==> src/rtl/gpmc_master.sv <==
// GPMC bus master: turns single request/response transactions into
// multiplexed address/data bus cycles (address phase, then write data or
// turnaround + read data, then a one-cycle hold that reports completion).
// All bus strobes are active-low and every output comes straight from a flop.
module gpmc_master #(
  parameter int ADDR_WIDTH = 4,
  parameter int DATA_WIDTH = 16,
  parameter int ADDR_CYC   = 2,
  parameter int WR_CYC     = 2,
  parameter int RD_CYC     = 4,
  parameter int TURN_CYC   = 1
) (
  input  logic                  clk,
  input  logic                  rst_n,
  input  logic                  req_valid,
  output logic                  req_ready,
  input  logic                  req_write,
  input  logic [ADDR_WIDTH-1:0] req_addr,
  input  logic [DATA_WIDTH-1:0] req_wdata,
  output logic                  rsp_valid,
  output logic [DATA_WIDTH-1:0] rsp_rdata,
  output logic [DATA_WIDTH-1:0] gpmc_ad_out,
  output logic                  gpmc_ad_oe,
  input  logic [DATA_WIDTH-1:0] gpmc_ad_in,
  output logic                  gpmc_advn,
  output logic                  gpmc_csn1,
  output logic                  gpmc_wein,
  output logic                  gpmc_oen,
  output logic                  gpmc_clk
);

  // Phase lengths below one cycle would make the down-counter underflow.
  if (ADDR_CYC < 1 || WR_CYC < 1 || RD_CYC < 1 || TURN_CYC < 1) begin : g_bad_param
    $error("gpmc_master: every phase length must be at least one cycle");
  end

  // Counter only needs to hold the longest phase length minus one.
  localparam int MAX_AW  = (ADDR_CYC > WR_CYC) ? ADDR_CYC : WR_CYC;
  localparam int MAX_RT  = (RD_CYC > TURN_CYC) ? RD_CYC : TURN_CYC;
  localparam int MAX_CYC = (MAX_AW > MAX_RT) ? MAX_AW : MAX_RT;
  localparam int CNT_W   = (MAX_CYC > 1) ? $clog2(MAX_CYC) : 1;

  localparam logic [CNT_W-1:0] ADDR_LD = CNT_W'(ADDR_CYC - 1);
  localparam logic [CNT_W-1:0] WR_LD   = CNT_W'(WR_CYC - 1);
  localparam logic [CNT_W-1:0] RD_LD   = CNT_W'(RD_CYC - 1);
  localparam logic [CNT_W-1:0] TURN_LD = CNT_W'(TURN_CYC - 1);

  typedef enum logic [2:0] {
    IDLE,
    ADDR,
    WDATA,
    TURN,
    RDATA,
    HOLD
  } state_t;

  state_t                state;
  logic [CNT_W-1:0]      phase_cnt;
  logic                  write_q;
  logic [DATA_WIDTH-1:0] wdata_q;

  // Bus sequencer: state, phase counter, captured request and every output.
  // NOTE: each output is assigned the value it must show in the *next* state,
  // so it changes on the same edge as the state and never passes through
  // combinational logic; all sequential state uses non-blocking assignments.
  always_ff @(posedge clk) begin
    if (!rst_n) begin
      state       <= IDLE;
      phase_cnt   <= '0;
      write_q     <= 1'b0;
      wdata_q     <= '0;
      req_ready   <= 1'b1;
      rsp_valid   <= 1'b0;
      rsp_rdata   <= '0;
      gpmc_ad_out <= '0;
      gpmc_ad_oe  <= 1'b0;
      gpmc_advn   <= 1'b1;
      gpmc_csn1   <= 1'b1;
      gpmc_wein   <= 1'b1;
      gpmc_oen    <= 1'b1;
      gpmc_clk    <= 1'b0;
    end else begin
      rsp_valid <= 1'b0;
      // The bus clock runs for the whole chip-select window; IDLE entry and
      // ADDR entry override this below.
      if (state != IDLE) begin
        gpmc_clk <= ~gpmc_clk;
      end

      case (state)
        IDLE: begin
          if (req_valid) begin
            state       <= ADDR;
            phase_cnt   <= ADDR_LD;
            write_q     <= req_write;
            wdata_q     <= req_wdata;
            req_ready   <= 1'b0;
            gpmc_csn1   <= 1'b0;
            gpmc_advn   <= 1'b0;
            gpmc_ad_oe  <= 1'b1;
            gpmc_ad_out <= DATA_WIDTH'(req_addr);
            gpmc_clk    <= 1'b1;
          end
        end

        ADDR: begin
          if (phase_cnt != '0) begin
            phase_cnt <= phase_cnt - 1'b1;
          end else if (write_q) begin
            state       <= WDATA;
            phase_cnt   <= WR_LD;
            gpmc_advn   <= 1'b1;
            gpmc_wein   <= 1'b0;
            gpmc_ad_out <= wdata_q;
          end else begin
            // Release the AD bus one phase before the target may drive it.
            state      <= TURN;
            phase_cnt  <= TURN_LD;
            gpmc_advn  <= 1'b1;
            gpmc_ad_oe <= 1'b0;
          end
        end

        WDATA: begin
          if (phase_cnt != '0) begin
            phase_cnt <= phase_cnt - 1'b1;
          end else begin
            state     <= HOLD;
            phase_cnt <= '0;
            gpmc_wein <= 1'b1;
            rsp_valid <= 1'b1;
          end
        end

        TURN: begin
          if (phase_cnt != '0) begin
            phase_cnt <= phase_cnt - 1'b1;
          end else begin
            state     <= RDATA;
            phase_cnt <= RD_LD;
            gpmc_oen  <= 1'b0;
          end
        end

        RDATA: begin
          if (phase_cnt != '0) begin
            phase_cnt <= phase_cnt - 1'b1;
          end else begin
            // Target data is only guaranteed settled at the end of the phase.
            state     <= HOLD;
            phase_cnt <= '0;
            rsp_rdata <= gpmc_ad_in;
            gpmc_oen  <= 1'b1;
            rsp_valid <= 1'b1;
          end
        end

        HOLD: begin
          state       <= IDLE;
          phase_cnt   <= '0;
          req_ready   <= 1'b1;
          gpmc_csn1   <= 1'b1;
          gpmc_ad_oe  <= 1'b0;
          gpmc_ad_out <= '0;
          gpmc_clk    <= 1'b0;
        end

        default: begin
          state       <= IDLE;
          phase_cnt   <= '0;
          req_ready   <= 1'b1;
          gpmc_csn1   <= 1'b1;
          gpmc_advn   <= 1'b1;
          gpmc_wein   <= 1'b1;
          gpmc_oen    <= 1'b1;
          gpmc_ad_oe  <= 1'b0;
          gpmc_ad_out <= '0;
          gpmc_clk    <= 1'b0;
        end
      endcase
    end
  end

endmodule

==> config.mk <==
export PLATFORM = asap7
export DESIGN_NAME = gpmc_master
export DESIGN_NICKNAME = d
export VERILOG_FILES = /design/src/rtl/gpmc_master.sv
export SDC_FILE = /design/constraint.sdc
export NUM_CORES = 1
export LEC_CHECK = 0
export ABC_AREA = 1
export BUFFER_PORTS_ARGS = -buffer_cell BUFx2_ASAP7_75t_R
export CORE_MARGIN = 1
export CORE_UTILIZATION = 30
export CORNER = TC
export DETAILED_ROUTE_END_ITERATION = 12
export GPL_TIMING_DRIVEN = 0
export PLACE_DENSITY = 0.48
export SLEW_MARGIN = 5
export SYNTH_ARGS = -nofsm -noshare
export SYNTH_HDL_FRONTEND = slang
export SYNTH_SLANG_ARGS = --single-unit
==> constraint.sdc <==
# times in ps, capacitances in fF
create_clock -name clk -period 312 [get_ports clk]
set_clock_uncertainty 5 [all_clocks]
set_input_delay 31.2 -clock clk [delete_from_list [all_inputs] [get_ports clk]]
set_output_delay 31.2 -clock clk [all_outputs]
set_load 2 [all_outputs]
Word-level counts from Yosys, hierarchy flattened:

Cells that the tools add are included.

* register bits: 61
* output and inout bits: 40
* logic and storage cells: 86

* mux-type cells: 33
* eq/ne operators: 13
* reduce and logical (&&, ||, !) cells: 19
* bitwise operators: 7
* $add $sub $neg: 1

Operators with widths (count)
* two-way mux 16 bit: 3
* case mux 16 bit (3 select lines): 1
* inequality test 2 bit (second input constant): 8
* AND reduction 4 bit: 4
* OR reduction 4 bit: 4
* two-way mux 1 bit: 13
* two-way mux 3 bit: 4
* case mux 1 bit (3 select lines): 4
* case mux 3 bit (4 select lines): 1
* two-way mux 2 bit: 4
* case mux 2 bit (4 select lines): 1
* AND reduction 2 bit: 4
* inverter 1 bit: 7
* == test 3 x 2 -> 1 bit (second input constant): 2
* == test 3 bit (second input constant): 2
* AND reduction 3 bit: 2
* case mux 1 bit (2 select lines): 2
* == test 3 x 1 -> 1 bit (second input constant): 1
* zero test 3 bit: 1
* nonzero test 3 bit: 1
* OR reduction 3 bit: 1
* nonzero test 2 bit: 1
* OR reduction 2 bit: 1
* subtractor 2 x 1 -> 2 bit (second input constant): 1

Logic depth before layout (Yosys ltp):

Gate-level depths: netlist of run 1.

* depth after elaboration: 4
* mapped depth: 9

Worst setup path before layout of run 1:

OpenSTA, ideal clock, no wires.

* path kind: register to register
* from: register state[0]
* to: register wdata_q[1]
* clock period less this slack: 246.5 ps
* slack: 65.5 ps
* required time: 286.3 ps
* stages on the path, launching flop included: 8
* path buffers: 2
* data arrival time: 220.8 ps
* library setup time: 20.7 ps
* cell sequence: DFFHQNx1 -> BUFx12f -> NAND2x2 -> NOR2x2 -> NAND2x2 -> BUFx6f -> OAI21x1 -> AOI21x1

* longest elaborated chain between the ends: 2

RTL lines
* from (decl): line 57 `state_t state;`
* from (signal assigned): line 68 `state <= IDLE;`
* from (signal assigned): line 93 `state <= ADDR;`
* from (signal assigned): line 110 `state <= WDATA;`
* zero test 3 bit: line 90 `case (state)`
* AND reduction 2 bit (no source line)
* to (signal assigned): line 96 `wdata_q <= req_wdata;`
* to (decl): line 60 `logic [DATA_WIDTH-1:0] wdata_q;`

Every way passes these cells.
A chain may end at the register's enable or synchronous reset.

Worst setup path in the final report of run 1:

* from: register phase_cnt[1]
* to: register rsp_rdata[6]

* longest elaborated chain between the ends: 3

RTL lines
* from (decl): line 58 `logic [CNT_W-1:0] phase_cnt;`
* from (signal assigned): line 108 `phase_cnt <= phase_cnt - 1'b1;`
* from (signal assigned): line 126 `phase_cnt <= phase_cnt - 1'b1;`
* from (signal assigned): line 137 `phase_cnt <= phase_cnt - 1'b1;`
* nonzero test 2 bit: line 146 `if (phase_cnt != '0) begin`
* inverter 1 bit (no source line)
* AND reduction 2 bit (no source line)
* to (signal assigned): line 152 `rsp_rdata <= gpmc_ad_in;`
* to (decl): line 21 `output logic [DATA_WIDTH-1:0] rsp_rdata,`

Every way passes these cells.

==> results of run 1 <==
sequential cells by signal, summed over array words and instances, names as in the netlist, 2 cells and up:
signal       cells
wdata_q         16
phase_cnt        2
gpmc_ad_out     16
state            3
rsp_rdata       16
per-stage QoR:
stage | hold WS [ps] | std cells | setup slack, ps | util [%] | instance area (sq um)
after floorplan | 32.3 | 359 | 65.5 | - | 46.8
after global placement | 47.7 | 528 | 39.6 | 36.5 | 55.1
after detailed placement | 48.1 | 528 | 37.7 | 36.5 | 55.1
after CTS | 0.0628 | 583 | 39.9 | 39.7 | 60.0
after global routing | 0.249 | 591 | 29.6 | 40.1 | 60.5
final | 3.62 | 591 | 42.3 | 40.1 | 60.5
critical path, cell delays in order (launching register included):
cell and delay [ps]:
DFFHQNx1 66, NAND2x1 51, NOR3x1 47, BUFx2 46, AOI21x1 17, OA21x2 24
placed cells by master, fill, tap and decap left out, drive strengths merged:
cell type and instances:
OA21 36, OR2 1, NAND2 26, NAND3 17, XOR2 1, AND2 2, AND3 3, AOI21 57
INV 74, BUF 163, AO21 6, NOR2 21, DFFHQN 61, OAI22 1, NOR3 1, OAI21 30
OR4 1
report_power, final:
part | internal, uW | total (uW) | switching [uW]
Combinational | 232 | 590 | 358
Clock | 108 | 194 | 86.1
Sequential | 349 | 384 | 34.9
layout make-up:
class / instances / area share [%]
multi-input cells: 203 / 37.8
well taps: 90 / 4.34
inverters: 72 / 5.42
repair buffers: 127 / 15.3
plain buffers: 23 / 4.65
clock buffers: 13 / 2.89
clock inverters: 2 / 0.241
flip-flops and latches: 61 / 29.4
final timing paths:
path	start	end	slack, ps
worst min register to register	wdata_q[1]$_SDFFE_PN0P_	wdata_q[1]$_SDFFE_PN0P_	48
worst max-delay path	phase_cnt[1]$_SDFFE_PN0P_	rsp_rdata[6]$_SDFFE_PN0P_	42
worst max register to register	phase_cnt[1]$_SDFFE_PN0P_	rsp_rdata[6]$_SDFFE_PN0P_	42
worst min-delay path	req_wdata[3]	wdata_q[3]$_SDFFE_PN0P_	4
cells by family (layout without fill, tap and decap cells):
logic type | Yosys count | count (layout) | synth area share [%]
AO/OA/AOI/OAI | 130 | 130 | 31.0
buffers and inverters | 95 | 237 | 13.0
AND/OR/NAND/NOR | 72 | 72 | 17.6
flip-flops | 61 | 61 | 38.0
XOR/XNOR | 1 | 1 | 0.343
per-layer routing:
layer  up-vias  track usage, %  wire length (um)
M7           -               0                 0
M1        1414               -                 -
M5           0            2.87                43
M6           0               0                 0
M3         142            10.1               404
M2        1705            13.1               419
M4          46            2.62                74
==> flow_summary.json, run 1 <==
{
  "status": "finished, final reports clean",
  "syn_avg_cell_area_sq_um": 0.130,
  "area_delta_synth_final_pct": 29.5,
  "yosys.area.top_type_share_pct": 38.0,
  "power.static_leakage_uw": 0.0527,
  "critPathKind": "reg -> reg",
  "track_usage_pct": 5.81,
  "finalNetCount": 537,
  "synth_warnings": 1,
  "dr.pass1.iters": 3,
  "synthTopCellsByCount": "INVx1 (69), DFFHQNx1 (61), AOI21x1 (57)",
  "place_congestion": 0.515,
  "rsz0062_at_grt": "no",
  "p_per_area_nw_per_um2": 19300,
  "totalWireLength_um": 941,
  "clk_path_buf_depth": 2,
  "grt_pass1_wl_um": 1520,
  "dieArea_sq_um": 210,
  "h-tree-depth": 3,
  "cts_root_buffer": "BUFx4",
  "synthFlopType": "DFFHQNx1",
  "ctsResizeCount": 0,
  "cts_inserted_buffers": 9,
  "start_util_pct": 31.0,
  "nFillCells": 792,
  "multiInputGateArea_sq_um": 22.9,
  "synth_area_sq_um": 46.8,
  "postCtsSetupBuffers": 0,
  "worst_hold_path.num_cells": 4,
  "tightest_slew_ps": 96.2,
  "synth.largest_area_cell": "DFFHQNx1",
  "synth_fp_nets": 399,
  "synth_cell_types": 27,
  "synth-seq-cells": 61,
  "vias_per_cell": 5.60,
  "grt_max_degree": 11,
  "hold_viol": 0,
  "crit_arrival_ps": 316,
  "holdCritPathClass": "in -> reg",
  "io_pins": 80,
  "synth_cells": 359,
  "async_reset_ff_share_pct": 0,
  "core_area_sq_um": 151,
  "grt_pass1_vias": 3220,
  "start_kind": "flop",
  "peakVddDrop_uv": 3340,
  "post-route-min-period_ps": 270,
  "via_count": 3307,
  "overflow": 0,
  "portBuffers": 79,
  "clk_pin_slew_ps": 20,
  "holdBufCountCts": 40,
  "drive_gt1_share_pct": 43.3,
  "setup_tns_ps": 0,
  "drc": 0,
  "die_x_um": 14.5,
  "seqCellArea_sq_um": 17.8,
  "drv_slew": 0,
  "fmax_mhz": 3710,
  "synth_sequential_area_ratio_pct": 38.0,
  "num_antenna_cells": 0,
  "clkLatencyLatePin_ps": 62,
  "post-synth-top-count-cell": "INVx1",
  "r2r_cells": 5,
  "first_iter_violations": 35,
  "cap_viol_max_count": 0,
  "post_drt_wl_per_cell_um": 1.59,
  "slew_headroom_pct": 69.9,
  "synthTopCellsByArea": "DFFHQNx1 (38%), AOI21x1 (14%), OA21x2 (7.9%), OAI21x1 (7.5%), INVx1 (6.5%)",
  "setup_viol": 0,
  "clock_sinks": 61,
  "worst_ep_required_time_ps": 358,
  "rows": 45,
  "place_hpwl_um": 728,
  "power_uw": 1170,
  "fp.dieH_um": 14.5,
  "cts_tree": "done",
  "critPathMaxFanout": 10,
  "fin_crit_sh_pct": 86.5,
  "worstSetupEndpointType": "flop",
  "final_antenna_net_count": 0
}
Note: power is estimated with default switching activity, not from simulation.
==> run 2: changes to the inputs <==
- ABC_AREA: 1 -> 0
==> run 2 against run 1 <==
Effect of this change: die area shrank 9.7%; critical path type unchanged; worst hold slack better by 6.6 ps; via count decreased by 1.9%; highest routed layer unchanged.
==> flow_summary.json, run 2 <==
{
  "status": "finished, final reports clean",
  "track_usage_pct": 6.54,
  "rsz0062_at_grt": "no",
  "area_delta_synth_final_pct": 30.5,
  "synth_sequential_area_ratio_pct": 42.8,
  "synth-seq-cells": 61,
  "setup_tns_ps": 0,
  "io_pins": 80,
  "clk_pin_slew_ps": 22,
  "stdcell_count": 544,
  "nFillCells": 696,
  "place_congestion": 0.547,
  "place_hpwl_um": 704,
  "slew_headroom_pct": 77.0,
  "hold_viol": 0,
  "fmax_mhz": 3830,
  "final_antenna_net_count": 0,
  "dr.pass1.iters": 3,
  "holdCritPathClass": "in -> reg",
  "setup_viol": 0,
  "overflow": 0,
  "m4_length_um": 61,
  "fin_crit_sh_pct": 83.6,
  "post_drt_wl_per_cell_um": 1.79,
  "drive_gt1_share_pct": 54.4,
  "post-route-min-period_ps": 261,
  "synth_warnings": 1,
  "totalWireLength_um": 974,
  "clk_path_buf_depth": 2,
  "synth.largest_area_cell": "DFFHQNx1",
  "dieArea_sq_um": 189,
  "fp.dieH_um": 13.8,
  "synthFlopType": "DFFHQNx1",
  "critPathKind": "reg -> reg",
  "core_area_sq_um": 136,
  "grt_pass1_vias": 3128,
  "dp.cells": 495,
  "final_common_cell": "BUFx2",
  "top_regs": "gpmc_ad_out: 16 flops, rsp_rdata: 16 flops, wdata_q: 16 flops",
  "drc": 0,
  "synth_cell_types": 32,
  "dr_wl_m3_um": 421,
  "post-synth-top-count-cell": "DFFHQNx1",
  "synth_cells": 331,
  "h-tree-depth": 3,
  "via_count": 3244,
  "p_per_area_nw_per_um2": 19100,
  "num_antenna_cells": 0,
  "crit_arrival_ps": 307,
  "start_kind": "flop",
  "yosys.area.top_type_share_pct": 42.8,
  "synthTopCellsByCount": "DFFHQNx1 (61), INVx1 (54), OA211x2 (43)",
  "critPathMaxFanout": 10,
  "placement.cell_area_sq_um": 49.7,
  "async_reset_ff_share_pct": 0,
  "start_util_pct": 30.5,
  "clock_sinks": 61,
  "power.static_leakage_uw": 0.0519,
  "die_x_um": 13.8,
  "first_iter_violations": 37,
  "peakVddDrop_uv": 3560,
  "portBuffers": 78,
  "mostFrequentLayoutCells": "BUFx2 (127), DFFHQNx1 (61), INVx1 (54)",
  "tightest_slew_ps": 73.6,
  "synth_fp_nets": 371,
  "finalNetCount": 493,
  "cts_root_buffer": "BUFx4",
  "syn_avg_cell_area_sq_um": 0.125,
  "fin_area_sq_um": 54.2,
  "grt_pass1_wl_um": 1560,
  "synthTopCellsByArea": "DFFHQNx1 (43%), OA211x2 (12%), AND3x1 (7.6%), INVx1 (5.7%), OA21x2 (5.7%)",
  "cts_inserted_buffers": 9,
  "worstSetupEndpointType": "flop",
  "cts_tree": "done",
  "vias_per_cell": 5.96,
  "clkLatencyLatePin_ps": 62,
  "worst_ep_required_time_ps": 358,
  "grt_max_degree": 11,
  "drv_slew": 0,
  "drt-m2-wl_um": 442,
  "rows": 43,
  "synth_area_sq_um": 41.5,
  "cap_viol_max_count": 0
}
[run 2: final timing paths]
| path | startpoint | to | slack [ps] | cells past startpoint |
|---|---|---|---|---|
| setup / recovery | phase_cnt[0]$_SDFFE_PN0P_ | rsp_rdata[4]$_SDFFE_PN0P_ | 51 | 5 |
| hold / removal | req_wdata[14] | wdata_q[14]$_SDFFE_PN0P_ | 10 | 3 |
| setup reg to reg | phase_cnt[0]$_SDFFE_PN0P_ | rsp_rdata[4]$_SDFFE_PN0P_ | 51 | 5 |
| hold reg to reg | gpmc_wein$_SDFFE_PN1P_ | gpmc_wein$_SDFFE_PN1P_ | 65 | 2 |
[run 2: metrics by stage]
stage	util (%)	setup WS, ps	power, uW	hold WS [ps]
3_3_place_gp	36.5	48.0	835	61.9
2_1_floorplan	-	69.7	750	45.6
5_1_grt	39.8	37.7	1070	5.69
4_1_cts	39.8	51.1	1040	7.80
3_5_place_dp	36.5	49.1	834	62.0
6_report	39.8	51.1	1030	10.2
[run 2: what timing repair did]
item / 4_1_cts / 5_1_grt
hold buffers: 33 / 0
setup buffers: 0 / 0
hold endpoints to repair: 33 / 0
gates resized for setup: 0 / 0
[run 2: cells by family (layout without fill, tap and decap cells)]
logic type | count (synthesis) | after routing | share of synthesized area (%)
flops | 61 | 61 | 42.8
buf+inv | 82 | 209 | 11.5
xor+xnor | 3 | 3 | 1.19
simple gates | 101 | 101 | 22.5
compound gates | 84 | 84 | 21.9
[run 2: layout make-up]
| class | instances | area (sq um) | share of cell area, % |
|---|---|---|---|
| Buffer | 25 | 2.23 | 4.12 |
| Sequential cell | 61 | 17.8 | 32.8 |
| Timing Repair Buffer | 111 | 8.09 | 14.9 |
| Clock buffer | 15 | 1.98 | 3.66 |
| Tap cell | 86 | 2.51 | 4.63 |
| Multi-Input combinational cell | 188 | 19.0 | 35.0 |
| Inverter | 57 | 2.54 | 4.68 |
| Clock inverter | 1 | 0.0729 | 0.135 |
[run 2: power breakdown]
group	internal [uW]	switching [uW]	total, uW
logic	237	225	462
clock network	119	87.6	206
registers	331	34.4	365
total	686	347	1030
[run 2: metal layers]
layer | GRT usage, % | share of wire (%)
M7 | 0 | 0
M5 | 3.22 | 4.9
M2 | 15.8 | 45
M3 | 11.1 | 43
M4 | 2.22 | 6.3
M6 | 0 | 0
[run 2: worst max-delay path: stages, from the launching register on]
cell	delay [ps]
DFFHQNx1	74
NAND2x1	32
OR3x1	50
BUFx2	42
NAND2x1	16
OA211x2	27
==> run 3: changes to the inputs <==
- ABC_AREA: 0 -> 1
- PLACE_DENSITY: 0.48 -> 0.49
- clock period: 312 -> 220 ps (I/O delays scaled with it)
==> run 3 against run 2 <==
Effect of this change: the run now ends with setup timing unresolved; final area rose by 30%; routed wire length rose by 6.3%; worst hold slack got worse by 7.1 ps; sequential share of layout area fell by 7.7 points; clock-buffer cell count did not move; register-to-register slack got worse by 66 ps; via count rose by 7.3%; critical endpoint is now state[0]$_SDFFE_PN0P_.
==> flow_summary.json, run 3 (synthesis results as in run 1) <==
{
  "status": "finished with violations",
  "violations": "setup timing",
  "setup_viol": 56,
  "h-tree-depth": 3,
  "final_util_pct": 46.8,
  "cap_viol_max_count": 0,
  "fp.dieH_um": 14.5,
  "peakVddDrop_uv": 6600,
  "start_util_pct": 31.0,
  "worst_ep_required_time_ps": 265,
  "stdcell_count": 643,
  "cp_top_family": "flip-flops",
  "grt_pass1_wl_um": 1700,
  "rsz0062_at_grt": "yes",
  "power.static_leakage_uw": 0.0674,
  "critPathKind": "reg -> reg",
  "mostFrequentLayoutCells": "BUFx2 (145), INVx1 (68), DFFHQNx1 (61)",
  "fin_ws_ps": -14.5,
  "drv_slew": 0,
  "clk_pin_slew_ps": 21,
  "worstSetupEndpointType": "flop",
  "setup_tns_ps": -519,
  "clk_path_buf_depth": 2,
  "cts_tree": "done",
  "pre_cts_slack_ps": -46.3,
  "critPathSlowestCell": "DFFHQNx1",
  "p_per_area_nw_per_um2": 29300,
  "cts_inserted_buffers": 9,
  "core_area_sq_um": 151,
  "crit_arrival_ps": 279,
  "clkLatencyLatePin_ps": 62,
  "startpoint": "state[2]$_SDFFE_PN0P_",
  "crit_path_cell_trace": "BUFx6f -> XOR2x2 -> AOI21x1 -> OAI21x1 -> AND2x2 -> NOR2x2",
  "tightest_slew_ps": 71.7,
  "totalWireLength_um": 1040,
  "fmax_mhz": 4260,
  "multiInputGateArea_sq_um": 26.2,
  "final_common_cell": "BUFx2",
  "critPathMaxFanout": 7,
  "die_x_um": 14.5,
  "dieArea_sq_um": 210,
  "vias_per_cell": 5.42,
  "hold_path.startpoint": "req_addr[0]",
  "seqCellArea_sq_um": 17.8,
  "post_drt_wl_per_cell_um": 1.61,
  "r2r-start": "state[2]$_SDFFE_PN0P_",
  "rows": 45,
  "dr.pass1.iters": 4,
  "first_iter_violations": 37,
  "finalNetCount": 588,
  "nFillCells": 797,
  "via_count": 3482,
  "track_usage_pct": 6.57,
  "post-route-min-period_ps": 235,
  "drive_gt1_share_pct": 55.5,
  "start_kind": "flop",
  "slew_headroom_pct": 77.6,
  "cts_root_buffer": "BUFx4",
  "fin_crit_sh_pct": 107,
  "portBuffers": 79,
  "clock_sinks": 61,
  "holdCritPathClass": "in -> reg",
  "r2r_slack_ps": -15,
  "place_congestion": 0.530,
  "final_antenna_net_count": 0,
  "hold_viol": 0,
  "num_antenna_cells": 0,
  "grt_max_degree": 11,
  "slowest_delay_ps": 54,
  "dp.cells": 528,
  "io_pins": 80,
  "drc": 0,
  "area_delta_synth_final_pct": 51.2,
  "grt_pass1_vias": 3491,
  "overflow": 0,
  "path_buf_inv": 1,
  "place_hpwl_um": 733,
  "top_regs": "gpmc_ad_out: 16 flops, rsp_rdata: 16 flops, wdata_q: 16 flops"
}
## run 3: cell count changes in the layout (fill, tap and decap cells not counted), moves of 14 or more
cell | previous run | this run
AND3x1 | 36 | 3
AOI21x1 | 1 | 57
BUFx2 | 127 | 145
BUFx3 | 5 | 21
BUFx6f | 4 | 27
INVx1 | 54 | 68
NAND3x2 | 0 | 16
NOR2x2 | 1 | 16
OA211x2 | 43 | 0
OAI21x1 | 3 | 30
## run 3: worst paths after layout
check                                                    to  cells past startpoint
worst max-delay path                  state[0]$_SDFFE_PN0P_                      6
worst min-delay path            gpmc_ad_out[0]$_SDFFE_PN0P_                      5
worst max register to register        state[0]$_SDFFE_PN0P_                      6
worst min register to register      wdata_q[2]$_SDFFE_PN0P_                      1
## run 3: power breakdown
group | total [uW] | internal (uW) | switching [uW]
logic | 1230 | 569 | 665
clock network | 290 | 168 | 122
registers | 549 | 495 | 53.7
## run 3: what timing repair did
| action | CTS | global route |
|---|---|---|
| setup buffers | 25 | 5 |
| hold endpoints to repair | 40 | 6 |
| gates resized for setup | 54 | 7 |
| hold buffers | 53 | 6 |
| cloned | 9 | 1 |
| endpoints found under the setup margin | 58 | 58 |
| pin swaps | 40 | 21 |
## run 3: final cells by class
cell class / instances / share of cell area (%)
multi-input cells: 203 / 37.1
inverters: 72 / 4.83
clock inverters: 1 / 0.103
flip-flops and latches: 61 / 25.2
plain buffers: 23 / 4.85
repair buffers: 178 / 21.5
clock buffers: 15 / 2.81
well taps: 90 / 3.71
## run 3: worst min-delay path: stages
cell and delay, ps:
BUFx2 16, NAND2x1 14, NAND2x2 10, NAND3x2 13, AOI21x1 9
## run 3: metrics by stage
stage / power (uW) / area (sq um) / hold slack (ps)
after global routing: 2160 / 70.7 / 0.0390
after global placement: 1480 / 57.5 / 42.3
after floorplan: 1340 / 49.1 / 23.1
after detailed placement: 1480 / 57.5 / 42.4
final: 2070 / 70.7 / 3.12
after CTS: 2050 / 69.4 / 0.133
## run 3: layer usage
metal	vias to the layer above	track usage [%]	wire (um)
M1	1503	-	-
M2	1800	14.3	422
M3	129	12.4	494
M4	50	2.21	61
M5	0	3.36	56
M6	0	0	0
M7	-	0	0
